File: src/rtl/ibuf_ctrl_pkg.sv
// Shared types for the input-buffer layer sequencer: FSM state encoding and default widths.
package ibuf_ctrl_pkg;

  localparam int unsigned AW_DEF = 32;
  localparam int unsigned CW_DEF = 16;

  typedef enum logic [2:0] {
    IDLE = 3'd0,
    INIT = 3'd1,
    LOAD = 3'd2,
    WGT  = 3'd3,
    COMP = 3'd4,
    DONE = 3'd5
  } state_e;

endpackage

File: src/rtl/ibuf_layer_ctrl.sv
// Layer sequencer: per channel, program plane address, then load block / fetch weights / run PE until mapend.
// start->init_addr_en 1 cycle, blkend->pe_start 2 cycles, result_valid->data_load 1 cycle; WGT stalls while a fetch is pending.
module ibuf_layer_ctrl
  import ibuf_ctrl_pkg::*;
#(
  parameter int unsigned AW = AW_DEF,
  parameter int unsigned CW = CW_DEF
) (
  input  logic          clk,
  input  logic          rst,
  input  logic          start,
  input  logic          abort,
  input  logic [AW-1:0] cfg_base_addr,
  input  logic [AW-1:0] cfg_ch_stride,
  input  logic [CW-1:0] cfg_num_ch,
  output logic          busy,
  output logic          done,
  output logic [AW-1:0] init_addr,
  output logic          init_addr_en,
  output logic          data_load,
  input  logic          blkend,
  input  logic          mapend,
  input  logic          weight_load,
  output logic          wgt_req,
  input  logic          wgt_ready,
  output logic          pe_start,
  input  logic          result_valid,
  output logic [CW-1:0] ch_cnt,
  output logic [CW-1:0] blk_cnt
);

  state_e        state_q, state_d;
  logic [AW-1:0] ch_addr_q, ch_addr_d;
  logic [AW-1:0] stride_q, stride_d;
  logic [CW-1:0] num_ch_q, num_ch_d;
  logic [CW-1:0] ch_cnt_q, ch_cnt_d;
  logic [CW-1:0] blk_cnt_q, blk_cnt_d;
  logic          map_last_q, map_last_d;
  logic          wgt_pend_q, wgt_pend_d;
  logic          data_load_q, data_load_d;
  logic          pe_start_q, pe_start_d;

  always_comb begin
    state_d    = state_q;
    ch_addr_d  = ch_addr_q;
    stride_d   = stride_q;
    num_ch_d   = num_ch_q;
    ch_cnt_d   = ch_cnt_q;
    blk_cnt_d  = blk_cnt_q;
    map_last_d = map_last_q;
    wgt_pend_d = wgt_pend_q;

    // A fresh weight request beats a same-cycle delivery so it is not lost.
    if (state_q != IDLE && weight_load) begin
      wgt_pend_d = 1'b1;
    end else if (wgt_ready) begin
      wgt_pend_d = 1'b0;
    end

    case (state_q)
      IDLE: begin
        if (start) begin
          stride_d  = cfg_ch_stride;
          num_ch_d  = cfg_num_ch;
          ch_addr_d = cfg_base_addr;
          ch_cnt_d  = '0;
          state_d   = (cfg_num_ch == '0) ? DONE : INIT;
        end
      end
      INIT: begin
        blk_cnt_d  = '0;
        map_last_d = 1'b0;
        state_d    = LOAD;
      end
      LOAD: begin
        if (blkend) begin
          map_last_d = mapend;
          blk_cnt_d  = blk_cnt_q + CW'(1);
          state_d    = WGT;
        end
      end
      WGT: begin
        if (!wgt_pend_q || (wgt_ready && !weight_load)) begin
          state_d = COMP;
        end
      end
      COMP: begin
        if (result_valid) begin
          if (!map_last_q) begin
            state_d = LOAD;
          end else if (ch_cnt_q + CW'(1) == num_ch_q) begin
            state_d = DONE;
          end else begin
            ch_cnt_d  = ch_cnt_q + CW'(1);
            ch_addr_d = ch_addr_q + stride_q;
            state_d   = INIT;
          end
        end
      end
      DONE:    state_d = IDLE;
      default: state_d = IDLE;
    endcase

    if (abort) begin
      state_d    = IDLE;
      ch_addr_d  = '0;
      stride_d   = '0;
      num_ch_d   = '0;
      ch_cnt_d   = '0;
      blk_cnt_d  = '0;
      map_last_d = 1'b0;
      wgt_pend_d = 1'b0;
    end

    data_load_d = (state_d == LOAD);
    pe_start_d  = (state_d == COMP) && (state_q != COMP);
  end

  always_ff @(posedge clk or posedge rst) begin
    if (rst) begin
      state_q     <= IDLE;
      ch_addr_q   <= '0;
      stride_q    <= '0;
      num_ch_q    <= '0;
      ch_cnt_q    <= '0;
      blk_cnt_q   <= '0;
      map_last_q  <= 1'b0;
      wgt_pend_q  <= 1'b0;
      data_load_q <= 1'b0;
      pe_start_q  <= 1'b0;
    end else begin
      state_q     <= state_d;
      ch_addr_q   <= ch_addr_d;
      stride_q    <= stride_d;
      num_ch_q    <= num_ch_d;
      ch_cnt_q    <= ch_cnt_d;
      blk_cnt_q   <= blk_cnt_d;
      map_last_q  <= map_last_d;
      wgt_pend_q  <= wgt_pend_d;
      data_load_q <= data_load_d;
      pe_start_q  <= pe_start_d;
    end
  end

  assign busy         = (state_q != IDLE);
  assign done         = (state_q == DONE);
  assign init_addr_en = (state_q == INIT);
  assign init_addr    = (state_q == INIT) ? ch_addr_q : '0;
  assign data_load    = data_load_q;
  assign wgt_req      = (state_q == WGT) && wgt_pend_q;
  assign pe_start     = pe_start_q;
  assign ch_cnt       = ch_cnt_q;
  assign blk_cnt      = blk_cnt_q;

endmodule

File: config.mk
export PLATFORM = asap7
export DESIGN_NAME = ibuf_layer_ctrl
export DESIGN_NICKNAME = d
export VERILOG_FILES = /design/src/rtl/ibuf_ctrl_pkg.sv /design/src/rtl/ibuf_layer_ctrl.sv
export SDC_FILE = /design/constraint.sdc
export NUM_CORES = 1
export LEC_CHECK = 0
export BUFFER_PORTS_ARGS = -buffer_cell BUFx2_ASAP7_75t_R
export CORE_UTILIZATION = 23
export CORNER = BC
export DETAILED_ROUTE_END_ITERATION = 10
export GPL_TIMING_DRIVEN = 0
export HOLD_SLACK_MARGIN = 5.0
export PLACE_DENSITY = 0.46
export SKIP_CTS_REPAIR_TIMING = 1
export SLEW_MARGIN = 0
export SYNTH_ARGS = -nofsm -noshare
export SYNTH_HDL_FRONTEND = slang
export SYNTH_SLANG_ARGS = --single-unit
File: constraint.sdc
# times in ps, capacitances in fF
create_clock -name clk -period 493 [get_ports clk]
set_clock_uncertainty 10 [all_clocks]
set_input_delay 123.25 -clock clk [delete_from_list [all_inputs] [get_ports clk]]
set_output_delay 123.25 -clock clk [all_outputs]
set_load 5 [all_outputs]
==> impl_results.md, run 1 <==
* Status: finished, final reports clean
* Slowest CP cell: DFFASRHQNx1
* Arr. time, crit path at 307 ps
* Layout area overhead at 23.1%
* Critical setup path kind: reg2out
* Final setup vio count at 0
* Synth cell count leaders: DFFASRHQNx1, NAND2x1, INVx1, OA211x2, AND2x2
* GRT overflow at 0
* Top_reg_cell synth: DFFASRHQNx1
* WP data required at 360 ps
* Horiz. Die Dim at 25.7 um
* Tot Pwr at 1.28 mW
* Seq/Total Area, Yosys at 35.1%
* Die Y at 25.7 um
* First-pass GRT wire length at 5.87 mm
* Total number of vias at 10.3k
* Longest Clk Path Bufs at 2
* Avg WL per Cell at 2.90 um
* Average via count per standard cell at 7.25
* Die area at 658 sq um
* Largest net degree at the start of global routing at 50
* Final std cells w/o fill at 1415
* Mean Syn Cell Area at 0.138 sq um
* CP most frequent cell: BUFx2
* Routed wire length at 4.11 mm
* Crit-path max cell delay at 57 ps
* Worst IR Drop VDD at 2.92 mV
* Synth cell types at 43
* Fillcell total at 2698
* Gpl congestion at 0.562
* Synth top area share at 35.1%
* Port Buf Inserts at 156
* Fmax at 2270 MHz
* Power Dens Cells at 8060 nW/um^2
* Post-Route Setup TNS at 0 ps
* CP startpoint kind: flip-flop
* Slew at the pin closest to its max-slew limit at 147 ps
* Sink Count at 119
* Mapped Area at 129 sq um
* Unrepaired setup endpoints after global routing: no
* Post-synth top area cell: DFFASRHQNx1
* Synth area leaders: DFFASRHQNx1, OA211x2, NAND2x1
* Final hold vios at 0
* Max-Cap Viols at 0
* Vias in the first global route at 9384
* Share of cells above drive strength 1 at 46.3%
* Max_slew headroom at 54.1%
* CTS tree: done
* Tcrit/Tclk final at 89.2%
* Detail Placement HPWL at 3.16 mm
* Drt drc at 0
* FF+latch count, synth at 119
* Max Slew Vio Count at 0
* Top-count cell post-synth: DFFASRHQNx1
* Crit-path max FO at 10
* Clk slew on worst S/H paths at 9 ps
* Initial Util at 23.2%
* CP endpoint kind: output port
* Pleak at 92.3 nW
* Layout Nets at 1319
* Drt first pass iters at 4
* CP top delay family: buffers and inverters
* Worst-Skew Late Latency at 61 ps
* Root buffer cell: BUFx8
* Crit path buffers/inverters at 5
* DP Cell Count at 1384
* H-tree depth at 4
* Fin crit period at 440 ps
* Core box area at 554 sq um
* I/O Pins at 159
* TritonCTS Buffers at 17
* Async SR Flop Fraction at 100%
* Rows at 87
* Yosys warnings at 1
* Cells after synthesis at 934
* Crit-path cells: INVx1 > OR3x1 > BUFx2 > INVx1 > BUFx2 > AND2x2 > BUFx2
* Starting DRT DRC Count at 238
* Antenna diode count at 0
* Post-DRT Antenna Nets at 0
* Hold WC Path Type: reg2reg
* Tot GR Track Use at 7.44%
## metrics by stage
step                hold WS [ps]  area [sq um]  utilization, %  setup WS, ps
floorplan                   33.6           134               -           127
global placement            35.3           150            27.1          36.5
detailed placement          35.5           151            27.2           104
CTS                         35.8           158            28.6          48.8
global route                37.1           158            28.6          38.7
finish                      35.3           158            28.6          53.1
## layout make-up
cell class | instances | area, sq um | area share (%)
multi-input combinational | 682 | 75.5 | 47.6
clock buffer | 27 | 7.19 | 4.54
timing repair buffer | 158 | 12.0 | 7.58
clock inverter | 4 | 0.321 | 0.202
tap | 174 | 5.07 | 3.20
inverter | 79 | 3.48 | 2.20
sequential | 119 | 45.1 | 28.5
buffer | 53 | 4.56 | 2.88
tie | 119 | 5.21 | 3.28
## final timing paths
check,start,to,slack [ps],cells after the start
setup / recovery,state_q[2],init_addr[25],53,7
hold / removal,ch_addr_q[25],ch_addr_q[25],35,1
setup reg to reg,ch_cnt[2],ch_addr_q[29],116,10
hold reg to reg,ch_addr_q[25],ch_addr_q[25],35,1
max in group asynchronous,rst,ch_addr_q[8],286,4
min in group asynchronous,rst,blk_cnt[15],74,2
## flip-flops by register name, summed over array words and instances, names as in the netlist
| name | cells |
|---|---|
| ch_addr_q | 32 |
| stride_q | 32 |
| blk_cnt | 16 |
| ch_cnt | 16 |
| num_ch_q | 16 |
| state_q | 3 |
| data_load | 1 |
| map_last_q | 1 |
| pe_start | 1 |
| wgt_pend_q | 1 |
## cell usage in the layout, fill, tap and decap left out, types with 4 or more instances in the layout
cell / instances
INVx1: 78
OR4x1: 18
AO221x1: 5
BUFx12: 4
OR5x1: 6
TIEHIx1: 119
BUFx16f: 18
AO21x1: 43
AND5x1: 4
OAI21x1: 18
AND3x1: 23
AND2x2: 52
MAJx2: 28
OR3x1: 31
DFFASRHQNx1: 119
AND4x1: 5
OAI22x1: 7
NAND2x1: 101
OA21x2: 29
BUFx2: 198
NOR2x1: 38
OA211x2: 76
AOI21x1: 13
AO32x1: 21
OR2x2: 41
XNOR2x2: 51
BUFx8: 6
BUFx6f: 8
AOI211x1: 11
XOR2x2: 38
## per-layer routing
layer / wire [um] / GRT usage [%] / vias up
M1: - / - / 3710
M2: 1750 / 17.4 / 5898
M3: 1910 / 14.3 / 532
M4: 294 / 2.29 / 122
M5: 151 / 2.47 / 2
M6: 0 / 0 / 0
M7: 0 / 0 / -
## power by group
part           internal (mW)  total, mW  switching (mW)
Combinational          0.179      0.362           0.184
Sequential             0.274      0.314          0.0400
Clock                  0.415      0.601           0.186
Total                  0.868       1.28           0.410
## cells by family after synthesis
kind of cell,after synthesis,synth area share [%]
XOR/XNOR,90,11.2
other,1,0.0340
buffers and inverters,132,6.23
AND/OR/NAND/NOR,327,23.0
AO/OA/AOI/OAI,236,21.4
flip-flops,119,35.1
adder cells (fa/ha/maj),29,3.01
## worst register-to-register path, stage by stage (launching register included)
cell and delay, ps:
DFFASRHQNx1 58, OR5x1 40, BUFx6f 17, OR5x1 46
XNOR2x1 20, OR4x1 24, OR4x1 33, OAI21x1 34
AND2x4 31, BUFx3 24, AO32x1 25
Power figures use the tool's default switching activity.
==> inputs of run 2 (changes only) <==
CORE_UTILIZATION = 35   (was 23)
GPL_TIMING_DRIVEN = not set   (was 0)
PLACE_DENSITY = 0.6   (was 0.46)
SLEW_MARGIN = not set   (was 0)
==> run 2 against run 1 <==
  * Flip-flop and latch count is the same
  * Non-clock buffer count fell by 44
  * Register-to-register slack worse by 27 ps
  * First-iteration DRC count up 22%
  * Critical path depth grew 2
  * Critical path type is now reg2reg
  * Critical endpoint is now ch_addr_q[20]
==> impl_results.md, run 2 (same netlist as run 1, synthesis figures left out) <==
* I/O Pins at 159 (unchanged)
* Slowest CP cell: DFFASRHQNx1
* Hold_ws at 37.2 ps (+1.90 ps)
* Average via count per standard cell at 7.34 (+1.1%)
* Arr. time, crit path at 451 ps (+144 ps)
* R2R Path Start: ch_cnt[0]
* CP startpoint kind: flip-flop
* Power Dens Cells at 7440 nW/um^2 (-7.8%)
* Rows at 70 (-20%)
* Max-Cap Viols at 0 (unchanged)
* WP data required at 539 ps (+179 ps)
* Drt drc at 0 (unchanged)
* Post-DRT Antenna Nets at 0 (unchanged)
* TritonCTS Buffers at 17 (unchanged)
* Share of cells above drive strength 1 at 44.5% (-1.8 points)
* Root buffer cell: BUFx4
* Fillcell total at 1881 (-30%)
* Fmax at 2470 MHz (+8.7%)
* Clk slew on worst S/H paths at 11 ps (+2 ps)
* Largest net degree at the start of global routing at 73 (+46%)
* Final setup vio count at 0 (unchanged)
* Post-Route Setup TNS at 0 ps (unchanged)
* First-pass GRT wire length at 4.96 mm (-16%)
* Hold Crit Start: ch_addr_q[25]
* Max Slew Vio Count at 0 (unchanged)
* Longest Clk Path Bufs at 2 (unchanged)
* Detail Placement HPWL at 2.39 mm (-24%)
* Fin crit period at 405 ps (-35.1 ps)
* Drt first pass iters at 4 (unchanged)
* GRT overflow at 0 (unchanged)
* Total number of vias at 9815 (-4.4%)
* Initial Util at 35.6% (+12 points)
* Most frequent cells in the layout: BUFx2, DFFASRHQNx1, TIEHIx1
* Die area at 448 sq um (-32%)
* Core box area at 361 sq um (-35%)
* Layout area overhead at 17.9%
* Worst IR Drop VDD at 2.31 mV (-21%)
* Tcrit/Tclk final at 82.1% (-7.1 points)
* Biggest regs: ch_addr_q: 32 flops, stride_q: 32 flops
* H-tree depth at 4 (unchanged)
* DP Cell Count at 1306 (-5.6%)
* Port Buf Inserts at 158 (+1.3%)
* Final std cells w/o fill at 1338 (-5.4%)
* Die Y at 21.2 um (-17%)
* Unrepaired setup endpoints after global routing: no
* WHS Endpoint: ch_addr_q[25]
* Antenna diode count at 0 (unchanged)
* Routed wire length at 3.23 mm (-21%)
* Avg WL per Cell at 2.42 um (-17%)
* Hold path depth at 1 (unchanged)
* Layout Nets at 1275 (-3.3%)
* Starting DRT DRC Count at 291 (+22%)
* Max_slew headroom at 18.2% (-36 points)
* Final hold vios at 0 (unchanged)
* Horiz. Die Dim at 21.2 um (-17%)
* Critical setup path kind: reg2reg
* Crit-path cells: OR5x1 > OR5x1 > XNOR2x1 > OR4x1 > OR4x1 > OA21x2 > AND2x4 > OA211x2 > AO21x2
* Worst-Skew Late Latency at 67 ps (+6 ps)
* FF-to-FF End: ch_addr_q[20]
* Hold WC Path Type: reg2reg
* CTS tree: done
* Crit-path max cell delay at 62 ps (+5 ps)
* Status: finished, final reports clean
* Commonest non-fill, non-tap cell in the layout: BUFx2
* R2r setup slk at 88 ps (-27 ps)
* CP endpoint kind: flip-flop
* Tot GR Track Use at 8.75% (+1.3 points)
* Crit-path max FO at 28 (+18)
* Slew at the pin closest to its max-slew limit at 262 ps (+115 ps)
* Vias in the first global route at 8998 (-4.1%)
* Pleak at 86.0 nW (-6.8%)
* Sink Count at 119 (unchanged)
* Reg2Reg Depth at 9 (-1)
* Gpl congestion at 0.564 (+0.34%)
-- run 2: cell types whose count changed in the layout (fill, tap and decap cells not counted), moves of 2 or more --
cell	delta
BUFx2	-39
BUFx3	+5
BUFx4f	-2
BUFx6f	-6
BUFx10	+16
BUFx16f	-18
-- run 2: layout make-up --
cell class	instances	area (sq um)	share of cell area (%)
clock buffers	29	5.60	3.69
tie cells	119	5.21	3.43
inverters	79	3.48	2.30
multi-input cells	682	75.6	49.8
repair buffers	167	12.4	8.19
clock inverters	3	0.248	0.163
flip-flops and latches	119	45.1	29.7
well taps	140	4.08	2.69
-- run 2: critical path, delay by kind of cell, from the launching register on --
family / cells / cell delay [ps]
compound gates: 3 / 98
simple gates: 5 / 196
xor+xnor: 1 / 19
flops: 1 / 62
-- run 2: how the worst max path moves through the flow --
stage,from,end,depth (start not counted)
after global routing,state_q[2],init_addr[18],5
after CTS,state_q[2],init_addr[1],5
after global placement,ch_cnt[0],ch_addr_q[27],9
after detailed placement,ch_cnt[0],ch_addr_q[27],9
after floorplan,abort,blk_cnt[15],9
final,ch_cnt[0],ch_addr_q[20],9
-- run 2: metrics by stage --
stage / util, % / power, mW / cell area [sq um] / worst slack [ps]
floorplan: - / 0.611 / 134 / 127
global placement: 40.4 / 0.657 / 146 / 103
detailed placement: 40.4 / 0.659 / 146 / 99.7
CTS: 42.0 / 1.13 / 152 / 89.7
global route: 42.0 / 1.16 / 152 / 80.0
finish: 42.0 / 1.13 / 152 / 88.1
-- run 2: power breakdown --
part | switching, mW | internal (mW) | total (mW)
clock | 0.158 | 0.316 | 0.474
sequential | 0.0448 | 0.273 | 0.318
combinational | 0.167 | 0.169 | 0.336
total | 0.370 | 0.758 | 1.13
-- run 2: metal layers --
metal	vias to the layer above	track usage, %	wire length, um
M2	5554	21.1	1340
M4	109	2.46	245
M3	527	16.8	1550
M1	3623	-	-
M5	2	2.60	103
M7	-	0	0
M6	0	0	0
==> inputs of run 3 (changes only) <==
PLACE_DENSITY = 0.62   (was 0.6)
clock period = 360 ps   (was 493 ps; I/O delays follow)
==> run 3 against run 2 <==
  * Clock power grew 36%
  * Critical path depth stayed put
  * Sequential power increased by 37%
  * Largest power group unchanged
==> impl_results.md, run 3 (same netlist as run 1, synthesis figures left out) <==
* Status: finished, final reports clean
* Gpl congestion at 0.560 (-0.59%)
* M2 wire length at 1.31 mm (-2.1%)
* Biggest regs: ch_addr_q: 32 flops, stride_q: 32 flops
* Max-Cap Viols at 0 (unchanged)
* Commonest non-fill, non-tap cell in the layout: BUFx2
* Largest net degree at the start of global routing at 71 (-2.7%)
* Tot GR Track Use at 8.75% (about the same)
* Power Dens Cells at 10100 nW/um^2 (+35%)
* Vias in the first global route at 9151 (+1.7%)
* CTS tree: done
* WP data required at 406 ps (-133 ps)
* Detail Placement HPWL at 2.46 mm (+3.1%)
* Share of cells above drive strength 1 at 45.7% (+1.2 points)
* Core box area at 361 sq um (unchanged)
* Worst IR Drop VDD at 3.09 mV (+34%)
* Die area at 448 sq um (unchanged)
* Sink Count at 119 (unchanged)
* Longest Clk Path Bufs at 2 (unchanged)
* Top sig layer: M5
* Hold WC Path Type: in2reg
* CP endpoint kind: flip-flop
* Post-DRT Antenna Nets at 0 (unchanged)
* Antenna diode count at 0 (unchanged)
* Max Slew Vio Count at 0 (unchanged)
* Avg WL per Cell at 2.40 um (-0.90%)
* Crit-path max FO at 17 (-39%)
* Hold path depth at 2 (+1)
* Final std cells w/o fill at 1361 (+1.7%)
* Reg2Reg Depth at 9 (unchanged)
* H-tree depth at 4 (unchanged)
* DP Cell Count at 1324 (+1.4%)
* Drt drc at 0 (unchanged)
* Slew at the pin closest to its max-slew limit at 167 ps (-95.0 ps)
* Critical setup path kind: reg2reg
* Drt first pass iters at 4 (unchanged)
* Most frequent cells in the layout: BUFx2, DFFASRHQNx1, TIEHIx1
* Average via count per standard cell at 7.23 (-1.4%)
* Fin crit period at 353 ps (-52.3 ps)
* First-pass GRT wire length at 4.95 mm (about the same)
* Worst-Skew Late Latency at 66 ps (about the same)
* Hold_ws at 26.6 ps (-10.6 ps)
* Horiz. Die Dim at 21.2 um (unchanged)
* Final hold vios at 0 (unchanged)
* Tot Pwr at 1.55 mW (+37%)
* Die Y at 21.2 um (unchanged)
* Tcrit/Tclk final at 97.9% (+16 points)
* Unrepaired setup endpoints after global routing: no
* Layout area overhead at 19.5%
* Arr. time, crit path at 399 ps (-52 ps)
* Root buffer cell: BUFx4
* Rows at 70 (unchanged)
* Final setup vio count at 0 (unchanged)
* Routed wire length at 3.26 mm (+0.80%)
* I/O Pins at 159 (unchanged)
* Fmax at 2840 MHz (+15%)
* Layout Nets at 1299 (+1.9%)
* M4 routed WL at 263 um (+7.3%)
* GRT overflow at 0 (unchanged)
* Clk slew on worst S/H paths at 13 ps (+2 ps)
* TritonCTS Buffers at 17 (unchanged)
* Layout Utilization at 42.6% (+0.58 points)
* M3 wire length at 1.56 mm (+0.97%)
* Port Buf Inserts at 158 (unchanged)
* Initial Util at 35.6% (unchanged)
* Starting DRT DRC Count at 274 (-5.8%)
* Total number of vias at 9845 (+0.31%)
* CP startpoint kind: flip-flop
* Max_slew headroom at 47.9% (+30 points)
* Pleak at 89.3 nW (+3.7%)
-- run 3: routing by layer --
layer | global-route usage (%) | vias up
M6 | 0 | 0
M5 | 2.80 | 0
M4 | 2.67 | 113
M2 | 20.3 | 5532
M7 | 0 | -
M1 | - | 3669
M3 | 17.1 | 531
-- run 3: area by class of cell --
| class | instances | area [sq um] |
|---|---|---|
| timing repair buffer | 191 | 14.6 |
| sequential | 119 | 45.1 |
| multi-input combinational | 682 | 75.6 |
| fill | 1857 | 207 |
| tap | 140 | 4.08 |
| inverter | 79 | 3.50 |
| tie | 119 | 5.21 |
| clock buffer | 28 | 5.50 |
| clock inverter | 3 | 0.248 |
-- run 3: stage by stage --
| stage | setup WS, ps | instance area [sq um] | setup TNS [ps] |
|---|---|---|---|
| 4_1_cts | -11.8 | 153 | -165 |
| 5_1_grt | 2.15 | 154 | 0 |
| 3_3_place_gp | 12.2 | 148 | 0 |
| 6_report | 7.43 | 154 | 0 |
| 2_1_floorplan | 25.7 | 134 | 0 |
| 3_5_place_dp | 7.52 | 148 | 0 |
-- run 3: final timing paths --
check                      slack (ps)           from       endpoint
setup / recovery                    7      ch_cnt[3]  ch_addr_q[20]
hold / removal                     27         mapend     map_last_q
setup reg to reg                    7      ch_cnt[3]  ch_addr_q[20]
hold reg to reg                    36  ch_addr_q[25]  ch_addr_q[25]
max in group asynchronous         220            rst    stride_q[8]
min in group asynchronous          37            rst    blk_cnt[15]
-- run 3: worst max-delay path, cell delays in order, from the launching register on --
cell and delay [ps]:
DFFASRHQNx1 47, OR5x2 47, OR5x1 46, XNOR2x1 19, OR4x1 23, OR4x1 33
OA21x2 30, AND2x4 26, OA211x2 35, AO21x2 18
-- run 3: report_power, final --
part / switching (mW) / internal [mW]
clock network: 0.216 / 0.430
logic: 0.230 / 0.237
registers: 0.0609 / 0.374
total: 0.507 / 1.04
